## src/rtl/ram_bus_master.sv

```systemverilog
// Sequencer that turns single-beat read/write requests into timed RAM bus cycles
// (setup, strobe, hold) with registered, mutually exclusive active-low strobes.
module ram_bus_master #(
    parameter int SETUP_CYC  = 1,
    parameter int STROBE_CYC = 2,
    parameter int HOLD_CYC   = 1
) (
    input  logic       bclk,
    input  logic       brst,
    input  logic       req_valid,
    output logic       req_ready,
    input  logic       req_we,
    input  logic [7:0] req_addr,
    input  logic [7:0] req_wdata,
    output logic       rsp_valid,
    output logic [7:0] rsp_rdata,
    output logic [7:0] ABus,
    output logic       bnRD,
    output logic       bnWR,
    output logic [7:0] out244,
    input  logic [7:0] DBus
);

    generate
        if (SETUP_CYC < 1 || SETUP_CYC > 15 ||
            STROBE_CYC < 2 || STROBE_CYC > 15 ||
            HOLD_CYC < 1 || HOLD_CYC > 15) begin : g_param_check
            $error("ram_bus_master: SETUP_CYC/STROBE_CYC/HOLD_CYC out of range");
        end
    endgenerate

    // Counter reload values: each phase lasts (load + 1) cycles.
    localparam logic [3:0] SETUP_LD  = 4'(SETUP_CYC - 1);
    localparam logic [3:0] STROBE_LD = 4'(STROBE_CYC - 1);
    localparam logic [3:0] HOLD_LD   = 4'(HOLD_CYC - 1);

    typedef enum logic [1:0] {
        ST_IDLE   = 2'd0,
        ST_SETUP  = 2'd1,
        ST_STROBE = 2'd2,
        ST_HOLD   = 2'd3
    } state_t;

    state_t     state_q, state_d;
    logic [3:0] cnt_q, cnt_d;
    logic       we_q, we_d;
    logic [7:0] abus_q, abus_d;
    logic [7:0] out244_q, out244_d;
    logic       bnrd_q, bnrd_d;
    logic       bnwr_q, bnwr_d;
    logic       ready_q, ready_d;
    logic       rsp_valid_q, rsp_valid_d;
    logic [7:0] rdata_q, rdata_d;

    // Next-state, counter and datapath logic; strobes are derived from the next state
    // so they leave registers aligned with the phase boundaries.
    always_comb begin
        state_d     = state_q;
        cnt_d       = cnt_q;
        we_d        = we_q;
        abus_d      = abus_q;
        out244_d    = out244_q;
        rdata_d     = rdata_q;
        rsp_valid_d = 1'b0;

        case (state_q)
            ST_IDLE: begin
                if (req_valid) begin
                    state_d = ST_SETUP;
                    cnt_d   = SETUP_LD;
                    we_d    = req_we;
                    abus_d  = req_addr;
                    if (req_we) begin
                        out244_d = req_wdata;
                    end else begin
                        out244_d = out244_q;
                    end
                end else begin
                    state_d = ST_IDLE;
                end
            end
            ST_SETUP: begin
                if (cnt_q == 4'd0) begin
                    state_d = ST_STROBE;
                    cnt_d   = STROBE_LD;
                end else begin
                    cnt_d = cnt_q - 4'd1;
                end
            end
            ST_STROBE: begin
                if (cnt_q == 4'd0) begin
                    state_d = ST_HOLD;
                    cnt_d   = HOLD_LD;
                    // Read data is sampled on the edge that closes the strobe.
                    if (!we_q) begin
                        rdata_d = DBus;
                    end else begin
                        rdata_d = rdata_q;
                    end
                end else begin
                    cnt_d = cnt_q - 4'd1;
                end
            end
            ST_HOLD: begin
                if (cnt_q == 4'd0) begin
                    state_d     = ST_IDLE;
                    cnt_d       = 4'd0;
                    rsp_valid_d = 1'b1;
                end else begin
                    cnt_d = cnt_q - 4'd1;
                end
            end
            default: begin
                state_d = ST_IDLE;
                cnt_d   = 4'd0;
            end
        endcase

        ready_d = (state_d == ST_IDLE);
        bnrd_d  = !((state_d == ST_STROBE) && !we_d);
        bnwr_d  = !((state_d == ST_STROBE) && we_d);
    end

    // State and output registers; reset drops strobes immediately and aborts any transfer.
    always_ff @(posedge bclk or posedge brst) begin
        if (brst) begin
            state_q     <= ST_IDLE;
            cnt_q       <= 4'd0;
            we_q        <= 1'b0;
            abus_q      <= 8'h00;
            out244_q    <= 8'h00;
            bnrd_q      <= 1'b1;
            bnwr_q      <= 1'b1;
            ready_q     <= 1'b1;
            rsp_valid_q <= 1'b0;
            rdata_q     <= 8'h00;
        end else begin
            state_q     <= state_d;
            cnt_q       <= cnt_d;
            we_q        <= we_d;
            abus_q      <= abus_d;
            out244_q    <= out244_d;
            bnrd_q      <= bnrd_d;
            bnwr_q      <= bnwr_d;
            ready_q     <= ready_d;
            rsp_valid_q <= rsp_valid_d;
            rdata_q     <= rdata_d;
        end
    end

    assign req_ready = ready_q;
    assign rsp_valid = rsp_valid_q;
    assign rsp_rdata = rdata_q;
    assign ABus      = abus_q;
    assign bnRD      = bnrd_q;
    assign bnWR      = bnwr_q;
    assign out244    = out244_q;

endmodule

```

## config.mk

```make
export PLATFORM = asap7
export DESIGN_NAME = ram_bus_master
export DESIGN_NICKNAME = d
export VERILOG_FILES = /design/src/rtl/ram_bus_master.sv
export SDC_FILE = /design/constraint.sdc
export NUM_CORES = 1
export LEC_CHECK = 0
export ABC_AREA = 0
export ABC_CLOCK_PERIOD_IN_PS = 286
export BUFFER_PORTS_ARGS = -buffer_cell BUFx2_ASAP7_75t_R
export CELL_PAD_IN_SITES_DETAIL_PLACEMENT = 1
export CELL_PAD_IN_SITES_GLOBAL_PLACEMENT = 2
export CORE_MARGIN = 1.2
export CORE_UTILIZATION = 30
export CORNER = WC
export CTS_CLUSTER_DIAMETER = 25
export DETAILED_ROUTE_END_ITERATION = 10
export PLACE_DENSITY_LB_ADDON = 0.2
export SKIP_LAST_GASP = 1
export SLEW_MARGIN = 20
export SYNTH_ARGS = -nofsm -noshare
export SYNTH_HDL_FRONTEND = slang
export SYNTH_SLANG_ARGS = --single-unit
```

## constraint.sdc

```tcl
# times in ps, capacitances in fF
create_clock -name bclk -period 286 [get_ports bclk]
set_input_delay 85.8 -clock bclk [delete_from_list [all_inputs] [get_ports bclk]]
set_output_delay 85.8 -clock bclk [all_outputs]
set_load 5 [all_outputs]
```

==> key figures, run 1 <==
Run status
  – Outcome: complete, but fails checks
  – Failing checks: setup timing

Route
  – M3 Routed Length: 274 um
  – Drt drc: 0
  – Detailed router's first-iteration violation count: 13
  – M2 wire length: about 230 um
  – Post-DRT Antenna Nets: 0
  – Pre-antenna DRT Iters: 2
  – Vias: 1990
  – Via/cell ratio: between 5 and 6
  – M4 routed WL: 41 um
  – DR WL/cell: 1.50 um
  – Routed wire length: a little under 600 um

Worst setup path
  – CP startpoint: rsp_rdata[0]$_DFFE_PP0P_
  – CP top delay family: flip-flops
  – Critical path launch point type: register
  – Worst path max stage delay: 106 ps
  – RR Endpoint: out244[6]$_DFFE_PP0P_
  – Crit path to: rsp_rdata[0]
  – Cell Chain, Critical Path: INVx1, BUFx3
  – CP endpoint kind: output pin
  – WP buf/inv: 2
  – Crit path max fanout: 2
  – Crit path required time: between 200 and 250 ps
  – R2R Path Start: state_q[0]$_DFF_PP0_
  – Reg2reg setup slack: -30 ps
  – Slowest-stage cell, CP: DFFASRHQNx1
  – R2R cell count: 4
  – Crit Path Category: register to output pin
  – Worst path depth: 2
  – Worst EP arrival: 241 ps

Yosys
  – Most common cell in the netlist: INVx1
  – Seq/Total Area, Yosys: 0.538
  – Synth Flop Type: DFFASRHQNx1
  – Cells after Synth: roughly 170
  – Synth area leaders: DFFASRHQNx1 (54%), INVx1 (7.6%), OA21x2 (7.5%)
  – Yosys top cell area share: 0.538
  – Post-synth cell types: 27
  – Synth async-reset ratio: 1.00
  – YS warnings: 1
  – Most common library cells after synthesis: INVx1 (43), DFFASRHQNx1 (35), OA21x2 (18), OR2x2 (17), AOI21x1 (9)
  – Post-Syn Area: around 25 um^2
  – Average size of a mapped cell: 0.146 um^2
  – Synth Register Bits: 35
  – Post-synth top area cell: DFFASRHQNx1

Global routing
  – First-pass GRT wire length: 950 um
  – Vias in the first global route: 2007
  – Largest net degree at the start of global routing: 16
  – Total GRT Usage: 0.0553
  – Total congestion overflow: 0

Place
  – Post-DP HPWL: roughly 410 um
  – Post-Place Cells: 340
  – GPL Wtd Cong: 0.540
  – PortBufs: 55

Die
  – DIE AREA: 131 um^2
  – Num rows: 33
  – Die Height: 11.5 um
  – Starting density of the core: 0.307
  – Chip Width: 11.5 um
  – I/O pins: 56
  – Core area: 80.4 um^2

Layout
  – Nets@finish: 350
  – Non-filler cells in the finished layout: 387
  – N_diodes: 0
  – Seq. cell area: 13.3 um^2
  – Area Growth Syn to Fin: 57.0%
  – Multi-input logic area: 9.51 um^2
  – Finished Core Util: 0.481
  – Share of layout cells above drive strength 1: 0.561
  – # fillers: between 500 and 600

Clocking
  – Worst-path clk slew: 47 ps
  – Clock Latency Late Sink: 75 ps
  – Clock root buffer: BUFx2
  – Maximum buffer depth of the clock tree: 2
  – Number of buffers created by CTS: 5
  – CTS tree: built
  – H-tree depth: 2
  – Number of clock sinks: 35
  – # hold bufs at CTS: 0

STA
  – Final hold viol count: 0
  – Max_slew headroom: 0.627
  – Worst setup margin: -41.1 ps
  – Fin crit period: 327 ps
  – Hold Slack: about 25 ps
  – Max Clock Freq: 3060 MHz
  – Part of the cycle the worst path needs: 1.14
  – Skew final: 6.10 ps
  – RSZ-0062 raised after global routing: yes
  – Slew @ Worst Pin: approximately 120 ps
  – TNS Setup: -1370 ps
  – Setup violators final: 60
  – Slew Viols, Final: 0

Pwr
  – Maximum vdd drop: between 3000 and 4000 uV
  – Pleak: approximately 390 nW
  – Cell Pwr Density: 20500 nW/um^2
  – Final total power: 793 uW

Min path
  – Worst Hold Class: input port to asynchronous set/reset pin

Job
  – Max Cap Viol: 0
-- metrics by stage --
step	cell area [um^2]	setup slack [ps]
3_3_place_gp	33.5	-20.1
6_report	38.7	-41.1
4_1_cts	37.5	-45.1
2_1_floorplan	26.4	-31.2
5_1_grt	38.7	-55.1
3_5_place_dp	33.5	-21.2
-- worst reg2reg max path: stages, from the launching register on --
cell and delay, ps:
DFFASRHQNx1 107, BUFx3 39, AND4x2 73, OR2x2 42, OA21x2 30
-- metal layers --
metal | share of wire | GRT usage | up-vias
M2 | 0.40 | 0.118 | 1061
M3 | 0.47 | 0.107 | 92
M7 | 0 | 0 | -
M1 | - | - | 799
M5 | 0.058 | 0.0244 | 0
M4 | 0.070 | 0.0221 | 38
M6 | 0 | 0 | 0
-- logic make-up (layout without fill, tap and decap cells) --
kind of cell,after synthesis,count (layout),share of synthesized area
DFF,35,35,0.538
AOI/OAI and AO/OA,38,38,0.166
and+or+nand+nor,43,45,0.178
other,1,35,0.00178
buffers and inverters,52,168,0.116
-- placed cells by master, fill, tap and decap left out, types with 2 or more instances in the layout --
| cell type | n |
|---|---|
| AND2x4 | 2 |
| AND3x4 | 2 |
| AND4x1 | 8 |
| AND4x2 | 3 |
| AO21x1 | 6 |
| AOI21x1 | 9 |
| BUFx2 | 75 |
| BUFx3 | 38 |
| BUFx6f | 11 |
| DFFASRHQNx1 | 35 |
| INVx1 | 41 |
| INVx5 | 2 |
| NAND2x2 | 2 |
| NAND3x2 | 3 |
| OA21x2 | 18 |
| OAI22x1 | 2 |
| OR2x2 | 17 |
| TIEHIx1 | 35 |
-- how the worst min path moves through the flow --
| stage | to | cells after the start |
|---|---|---|
| 5_1_grt | out244[7]$_DFFE_PP0P_ | 2 |
| 3_5_place_dp | rsp_rdata[6]$_DFFE_PP0P_ | 1 |
| 4_1_cts | out244[7]$_DFFE_PP0P_ | 2 |
| 2_1_floorplan | rsp_rdata[7]$_DFFE_PP0P_ | 1 |
| 6_report | out244[7]$_DFFE_PP0P_ | 2 |
| 3_3_place_gp | rsp_rdata[7]$_DFFE_PP0P_ | 1 |
-- repair_timing --
item	in CTS	in global routing
setup endpoints to repair	61	61
hold endpoints to repair	0	0
setup buffers	25	14
pin swaps	19	18
resized for setup	53	10
cloned	2	1
-- layout make-up --
class / instances / area share
tie cells: 35 / 0.0396
repair buffers: 118 / 0.257
multi-input cells: 83 / 0.246
flip-flops and latches: 35 / 0.343
clock buffers: 6 / 0.0113
well taps: 66 / 0.0498
inverters: 44 / 0.0531
-- sequential cells by signal (all words and copies together) (netlist names) --
register   count
state_q        2
cnt_q          4
we_q           1
bnRD           1
rsp_rdata      8
rsp_valid      1
req_ready      1
bnWR           1
out244         8
ABus           8
-- power by group --
part | switching (mW) | leakage (nW) | internal [mW]
sequential | 0.0236 | 88.9 | 0.192
clock | 0.0346 | 5.66 | 0.0167
combinational | 0.256 | 292 | 0.270
(Power assumes the default switching activity.)
==> inputs of run 2 (changes only) <==
- SETUP_SLACK_MARGIN: default -> 2.0
==> key figures, run 2 (same netlist as run 1, synthesis figures left out) <==
Run status
  – Outcome: complete, but fails checks
  – Failing checks: setup timing

STA
  – Worst setup margin: -41.4 ps (-0.306 ps)
  – Slew @ Worst Pin: 103 ps (-16.6 ps)
  – Part of the cycle the worst path needs: 1.14 (about the same)
  – Fin crit period: 327 ps (+0.306 ps)
  – RSZ-0062 raised after global routing: yes
  – Skew final: 7.10 ps (+1.00 ps)
  – Final hold viol count: 0 (unchanged)
  – Setup violators final: 59 (-1.7%)
  – Hold Slack: 21.6 ps (-3.85 ps)
  – Max Clock Freq: 3050 MHz (about the same)
  – Slew Viols, Final: 0 (unchanged)
  – Max_slew headroom: 0.679 (+0.0518)

Layout
  – Nets@finish: 344 (-1.7%)
  – Most common cell after layout, fill and taps aside: BUFx2
  – Most frequent cells in the layout: BUFx2 (75), INVx1 (41), DFFASRHQNx1 (35), TIEHIx1 (35), BUFx3 (34)
  – Area Growth Syn to Fin: 53.8%
  – Seq. cell area: 13.3 um^2 (unchanged)
  – Multi-input logic area: 9.14 um^2 (-3.8%)
  – N_diodes: 0 (unchanged)
  – Cell area after layout: 37.9 um^2 (-2.0%)
  – Share of layout cells above drive strength 1: 0.552 (-0.00870)
  – # fillers: 568 (-2.1%)

Clocking
  – Number of clock sinks: 35 (unchanged)
  – Worst-path clk slew: 50 ps (+3 ps)
  – Clock Latency Late Sink: 76 ps (about the same)
  – Number of buffers created by CTS: 5 (unchanged)
  – H-tree depth: 2 (unchanged)
  – Maximum buffer depth of the clock tree: 2 (unchanged)
  – Clock root buffer: BUFx2
  – # hold bufs at CTS: 0 (unchanged)
  – CTS tree: built

Pwr
  – Pleak: 379 nW (-1.9%)
  – Cell Pwr Density: 20300 nW/um^2 (-1.0%)
  – Maximum vdd drop: 3420 uV (-4.8%)

Place
  – PortBufs: 55 (unchanged)
  – Post-DP HPWL: 414 um (+0.27%)
  – GPL Wtd Cong: 0.534 (-1.2%)
  – Area post-placement: 33.3 um^2 (-0.65%)

Die
  – Starting density of the core: 0.307 (unchanged)
  – Num rows: 33 (unchanged)
  – Chip Width: 11.5 um (unchanged)
  – I/O pins: 56 (unchanged)
  – DIE AREA: 131 um^2 (unchanged)
  – Core area: 80.4 um^2 (unchanged)
  – Die Height: 11.5 um (unchanged)

Worst setup path
  – CP endpoint kind: output pin
  – Crit path required time: 200 ps (about the same)
  – CP startpoint: rsp_rdata[4]$_DFFE_PP0P_
  – Worst EP arrival: 242 ps (about the same)
  – Reg2reg setup slack: -15 ps (+14 ps)
  – Critical path launch point type: register
  – R2R Path Start: state_q[0]$_DFF_PP0_
  – Crit path max fanout: 2 (unchanged)
  – Crit Path Category: register to output pin

Global routing
  – Vias in the first global route: 2088 (+4.0%)
  – Total congestion overflow: 0 (unchanged)
  – Largest net degree at the start of global routing: 15 (-1)
  – First-pass GRT wire length: 948 um (-0.21%)
  – Total GRT Usage: 0.0551 (-0.000257)

Job
  – Max Cap Viol: 0 (unchanged)

Min path
  – Worst Hold Class: input port to asynchronous set/reset pin

Route
  – M2 wire length: 224 um (-3.4%)
  – Routed wire length: 575 um (-1.2%)
  – M3 Routed Length: 277 um (+1.1%)
  – Via/cell ratio: 5.17 (+0.49%)
  – DR WL/cell: 1.50 um (-0.17%)
  – Detailed router's first-iteration violation count: 46 (+33)
  – Post-DRT Antenna Nets: 0 (unchanged)
  – Drt drc: 0 (unchanged)
  – Vias: 1979 (-0.55%)
  – Pre-antenna DRT Iters: 3 (+1)
  – M4 routed WL: 34 um (-17%)
## run 2: changes by cell type in the layout (fill, tap and decap cells not counted), moves of 2 or more
| cell | previous run | this run |
|---|---|---|
| AND4x2 | 3 | 5 |
| BUFx3 | 38 | 34 |
| BUFx6f | 11 | 9 |
| INVx2 | 1 | 3 |
| INVx5 | 2 | 0 |
## run 2: area by class of cell
cell class | count | area share
flip-flops and latches | 35 | 0.350
repair buffers | 112 | 0.247
multi-input cells | 83 | 0.241
inverters | 44 | 0.0519
well taps | 66 | 0.0508
tie cells | 35 | 0.0404
clock buffers | 8 | 0.0188
## run 2: path summary, 6_finish.rpt
path,endpoint,cells past startpoint
max,rsp_rdata[4],2
min,ABus[5]$_DFFE_PP0P_,2
max reg2reg,cnt_q[2]$_DFFE_PP0P_,5
min reg2reg,rsp_rdata[3]$_DFFE_PP0P_,2
max in group asynchronous,ABus[2]$_DFFE_PP0P_,3
min in group bclk,out244[5]$_DFFE_PP0P_,2
## run 2: power breakdown
| group | switching [mW] | leakage (nW) | total [mW] | internal (mW) |
|---|---|---|---|---|
| logic | 0.243 | 280 | 0.488 | 0.245 |
| clock network | 0.0365 | 10.8 | 0.0672 | 0.0307 |
| registers | 0.0221 | 88.9 | 0.214 | 0.192 |
## run 2: repair_timing
item / 4_1_cts / 5_1_grt
setup buffers: 26 / 7
pin swaps: 15 / 6
setup endpoints to repair: 59 / 61
resized for setup: 44 / 8
cloned: 3 / 0
## run 2: critical path, cell delays in order (launching register included)
cell and delay, ps:
DFFASRHQNx1 106, INVx1 21, BUFx3 37
## run 2: routing by layer
layer,global-route usage,share of wire
M7,0,0
M6,0,0
M5,0.0253,0.066
M4,0.0212,0.059
M3,0.108,0.48
M2,0.116,0.39
## run 2: metrics by stage
stage / setup WS, ps / power (mW) / cells / TNS [ps] / utilization
finish: -41.4 / 0.769 / 383 / -1277 / 0.472
global route: -55.3 / 0.799 / 383 / -1922 / 0.472
CTS: -46.6 / 0.751 / 376 / -1386 / 0.461
detailed placement: -21.7 / 0.609 / 339 / -386 / 0.414
global placement: -19.4 / 0.608 / 339 / -376 / 0.414
floorplan: -31.0 / 0.520 / 203 / -313 / -
==> inputs of run 3 (changes only) <==
- BUFFER_PORTS_ARGS: -buffer_cell BUFx2_ASAP7_75t_R -> default
- CORE_MARGIN: 1.2 -> 1
- CORE_UTILIZATION: 30 -> 36
- DONT_BUFFER_PORTS: default -> 1
==> key figures, run 3 (same netlist as run 1, synthesis figures left out) <==
Layout
  – Share of layout cells above drive strength 1: 0.554 (+0.00185)
  – Nets@finish: 296 (-14%)
  – # fillers: 473 (-17%)
  – N_diodes: 0 (unchanged)
  – Multi-input logic area: 9.56 um^2 (+4.6%)
  – Seq. cell area: 13.3 um^2 (unchanged)
  – Most common cell after layout, fill and taps aside: BUFx2
  – Most frequent cells in the layout: BUFx2 (41), DFFASRHQNx1 (35), TIEHIx1 (35), INVx2 (21), INVx1 (21)
  – Area Growth Syn to Fin: 41.8%
  – Finished Core Util: 0.526 (+0.0539)

Die
  – Die Height: 10.3 um (-10%)
  – Starting density of the core: 0.371 (+0.0640)
  – DIE AREA: 106 um^2 (-20%)
  – Num rows: 30 (-9.1%)
  – I/O pins: 56 (unchanged)
  – Core area: 66.5 um^2 (-17%)
  – Chip Width: 10.3 um (-10%)

Route
  – Detailed router's first-iteration violation count: 32 (-30%)
  – Via/cell ratio: 5.53 (+7.0%)
  – Vias: 1819 (-8.1%)
  – Drt drc: 0 (unchanged)
  – Post-DRT Antenna Nets: 0 (unchanged)
  – DR WL/cell: 1.71 um (+14%)
  – Pre-antenna DRT Iters: 2 (-1)
  – Routed wire length: 562 um (-2.3%)

Run status
  – Failing checks: setup timing
  – Outcome: complete, but fails checks

Place
  – GPL Wtd Cong: 0.539 (+0.90%)
  – Post-DP HPWL: 403 um (-2.7%)
  – Dpl ws: -17.8 ps (+3.93 ps)
  – PortBufs: 0 (-100%)

Clocking
  – Clock root buffer: BUFx2
  – Number of buffers created by CTS: 5 (unchanged)
  – Number of clock sinks: 35 (unchanged)
  – CTS tree: built
  – Maximum buffer depth of the clock tree: 2 (unchanged)
  – H-tree depth: 2 (unchanged)
  – Clock Latency Late Sink: 79 ps (+4 ps)
  – Worst-path clk slew: 54 ps (+4 ps)

Min path
  – HP Start: req_valid
  – Hold depth: 2
  – Hold endpoint: cnt_q[1]$_DFFE_PP0P_
  – Worst Hold Class: input port to register

Worst setup path
  – Crit Path Category: register to output pin
  – Crit path max fanout: 2 (unchanged)
  – Critical path launch point type: register
  – RR Endpoint: cnt_q[1]$_DFFE_PP0P_
  – CP endpoint kind: output pin
  – R2R cell count: 5 (unchanged)
  – Worst EP arrival: 245 ps (+4 ps)
  – Crit path required time: 200 ps (about the same)
  – Reg2reg setup slack: -30 ps (-14 ps)
  – R2R Path Start: state_q[0]$_DFF_PP0_

STA
  – Fin crit period: 331 ps (+3.65 ps)
  – Skew final: 8.48 ps (+1.38 ps)
  – Slew Viols, Final: 0 (unchanged)
  – Setup violators final: 63 (+6.8%)
  – Final hold viol count: 0 (unchanged)
  – Part of the cycle the worst path needs: 1.16 (+0.0128)
  – Slew @ Worst Pin: 117 ps (+13.9 ps)
  – Max Clock Freq: 3020 MHz (-1.1%)
  – Max_slew headroom: 0.636 (-0.0434)
  – Worst setup margin: -45.0 ps (-3.65 ps)
  – RSZ-0062 raised after global routing: yes
  – TNS Setup: -1385 ps (-108 ps)

Global routing
  – First-pass GRT wire length: 891 um (-6.0%)
  – Total GRT Usage: 0.0652 (+0.0101)
  – Largest net degree at the start of global routing: 17 (+2)
  – Total congestion overflow: 0 (unchanged)
  – Vias in the first global route: 1882 (-9.9%)

Pwr
  – Maximum vdd drop: 4380 uV (+28%)
  – Cell Pwr Density: 21400 nW/um^2 (+5.5%)
  – Pleak: 342 nW (-9.7%)

Job
  – Max Cap Viol: 0 (unchanged)
## run 3: changes by cell type in the layout (fill, tap and decap cells not counted), sizes merged
cell / before / now
AND4: 13 / 11
NAND3: 2 / 3
BUF: 120 / 70
INV: 44 / 46
AND2: 3 / 4
## run 3: power breakdown
group	internal, mW	total (mW)	switching, mW
logic	0.216	0.457	0.242
registers	0.192	0.224	0.0323
clock network	0.0266	0.0668	0.0402
total	0.434	0.748	0.314
## run 3: worst max path at each step
| stage | from | end | slack [ps] |
|---|---|---|---|
| 2_1_floorplan | cnt_q[0]$_DFFE_PP0P_ | req_ready$_DFF_PP1_ | -31 |
| 3_3_place_gp | state_q[1]$_DFF_PP0_ | req_ready$_DFF_PP1_ | -12 |
| 3_5_place_dp | cnt_q[2]$_DFFE_PP0P_ | rsp_rdata[3]$_DFFE_PP0P_ | -18 |
| 4_1_cts | out244[3]$_DFFE_PP0P_ | out244[3] | -43 |
| 5_1_grt | out244[6]$_DFFE_PP0P_ | out244[6] | -59 |
| 6_report | out244[6]$_DFFE_PP0P_ | out244[6] | -45 |
## run 3: per-stage QoR
step	instance area, um^2	instances	total power [mW]	hold slack [ps]
after floorplan	26.4	203	0.520	81.0
after global placement	29.5	283	0.569	84.3
after detailed placement	29.5	283	0.574	85.0
after CTS	33.5	312	0.725	2.24
after global routing	34.9	329	0.774	11.0
final	34.9	329	0.748	15.7
## run 3: cell type report
cell class,instances,area share
Clock buffer,6,0.0154
Clock inverter,2,0.00542
Inverter,44,0.0668
Multi-Input combinational cell,83,0.274
Sequential cell,35,0.380
Tap cell,60,0.0501
Tie cell,35,0.0438
Timing Repair Buffer,64,0.165
## run 3: repair_timing
item                                    CTS  global route
setup buffers                            17             9
gates cloned                              3             0
endpoints found under the setup margin   61            63
resized for setup                        55             7
hold endpoints to repair                 11             8
hold buffers                              1             8
pin swaps                                26            12
## run 3: worst max-delay path, cell delays in order, from the launching register on
cell	delay (ps)
DFFASRHQNx1	99
INVx1	26
BUFx3	40
## run 3: layer usage
| layer | track usage | routed length, um |
|---|---|---|
| M2 | 0.122 | 194 |
| M3 | 0.137 | 284 |
| M4 | 0.0281 | 45 |
| M5 | 0.0315 | 37 |
| M6 | 0 | 0 |
| M7 | 0 | 0 |
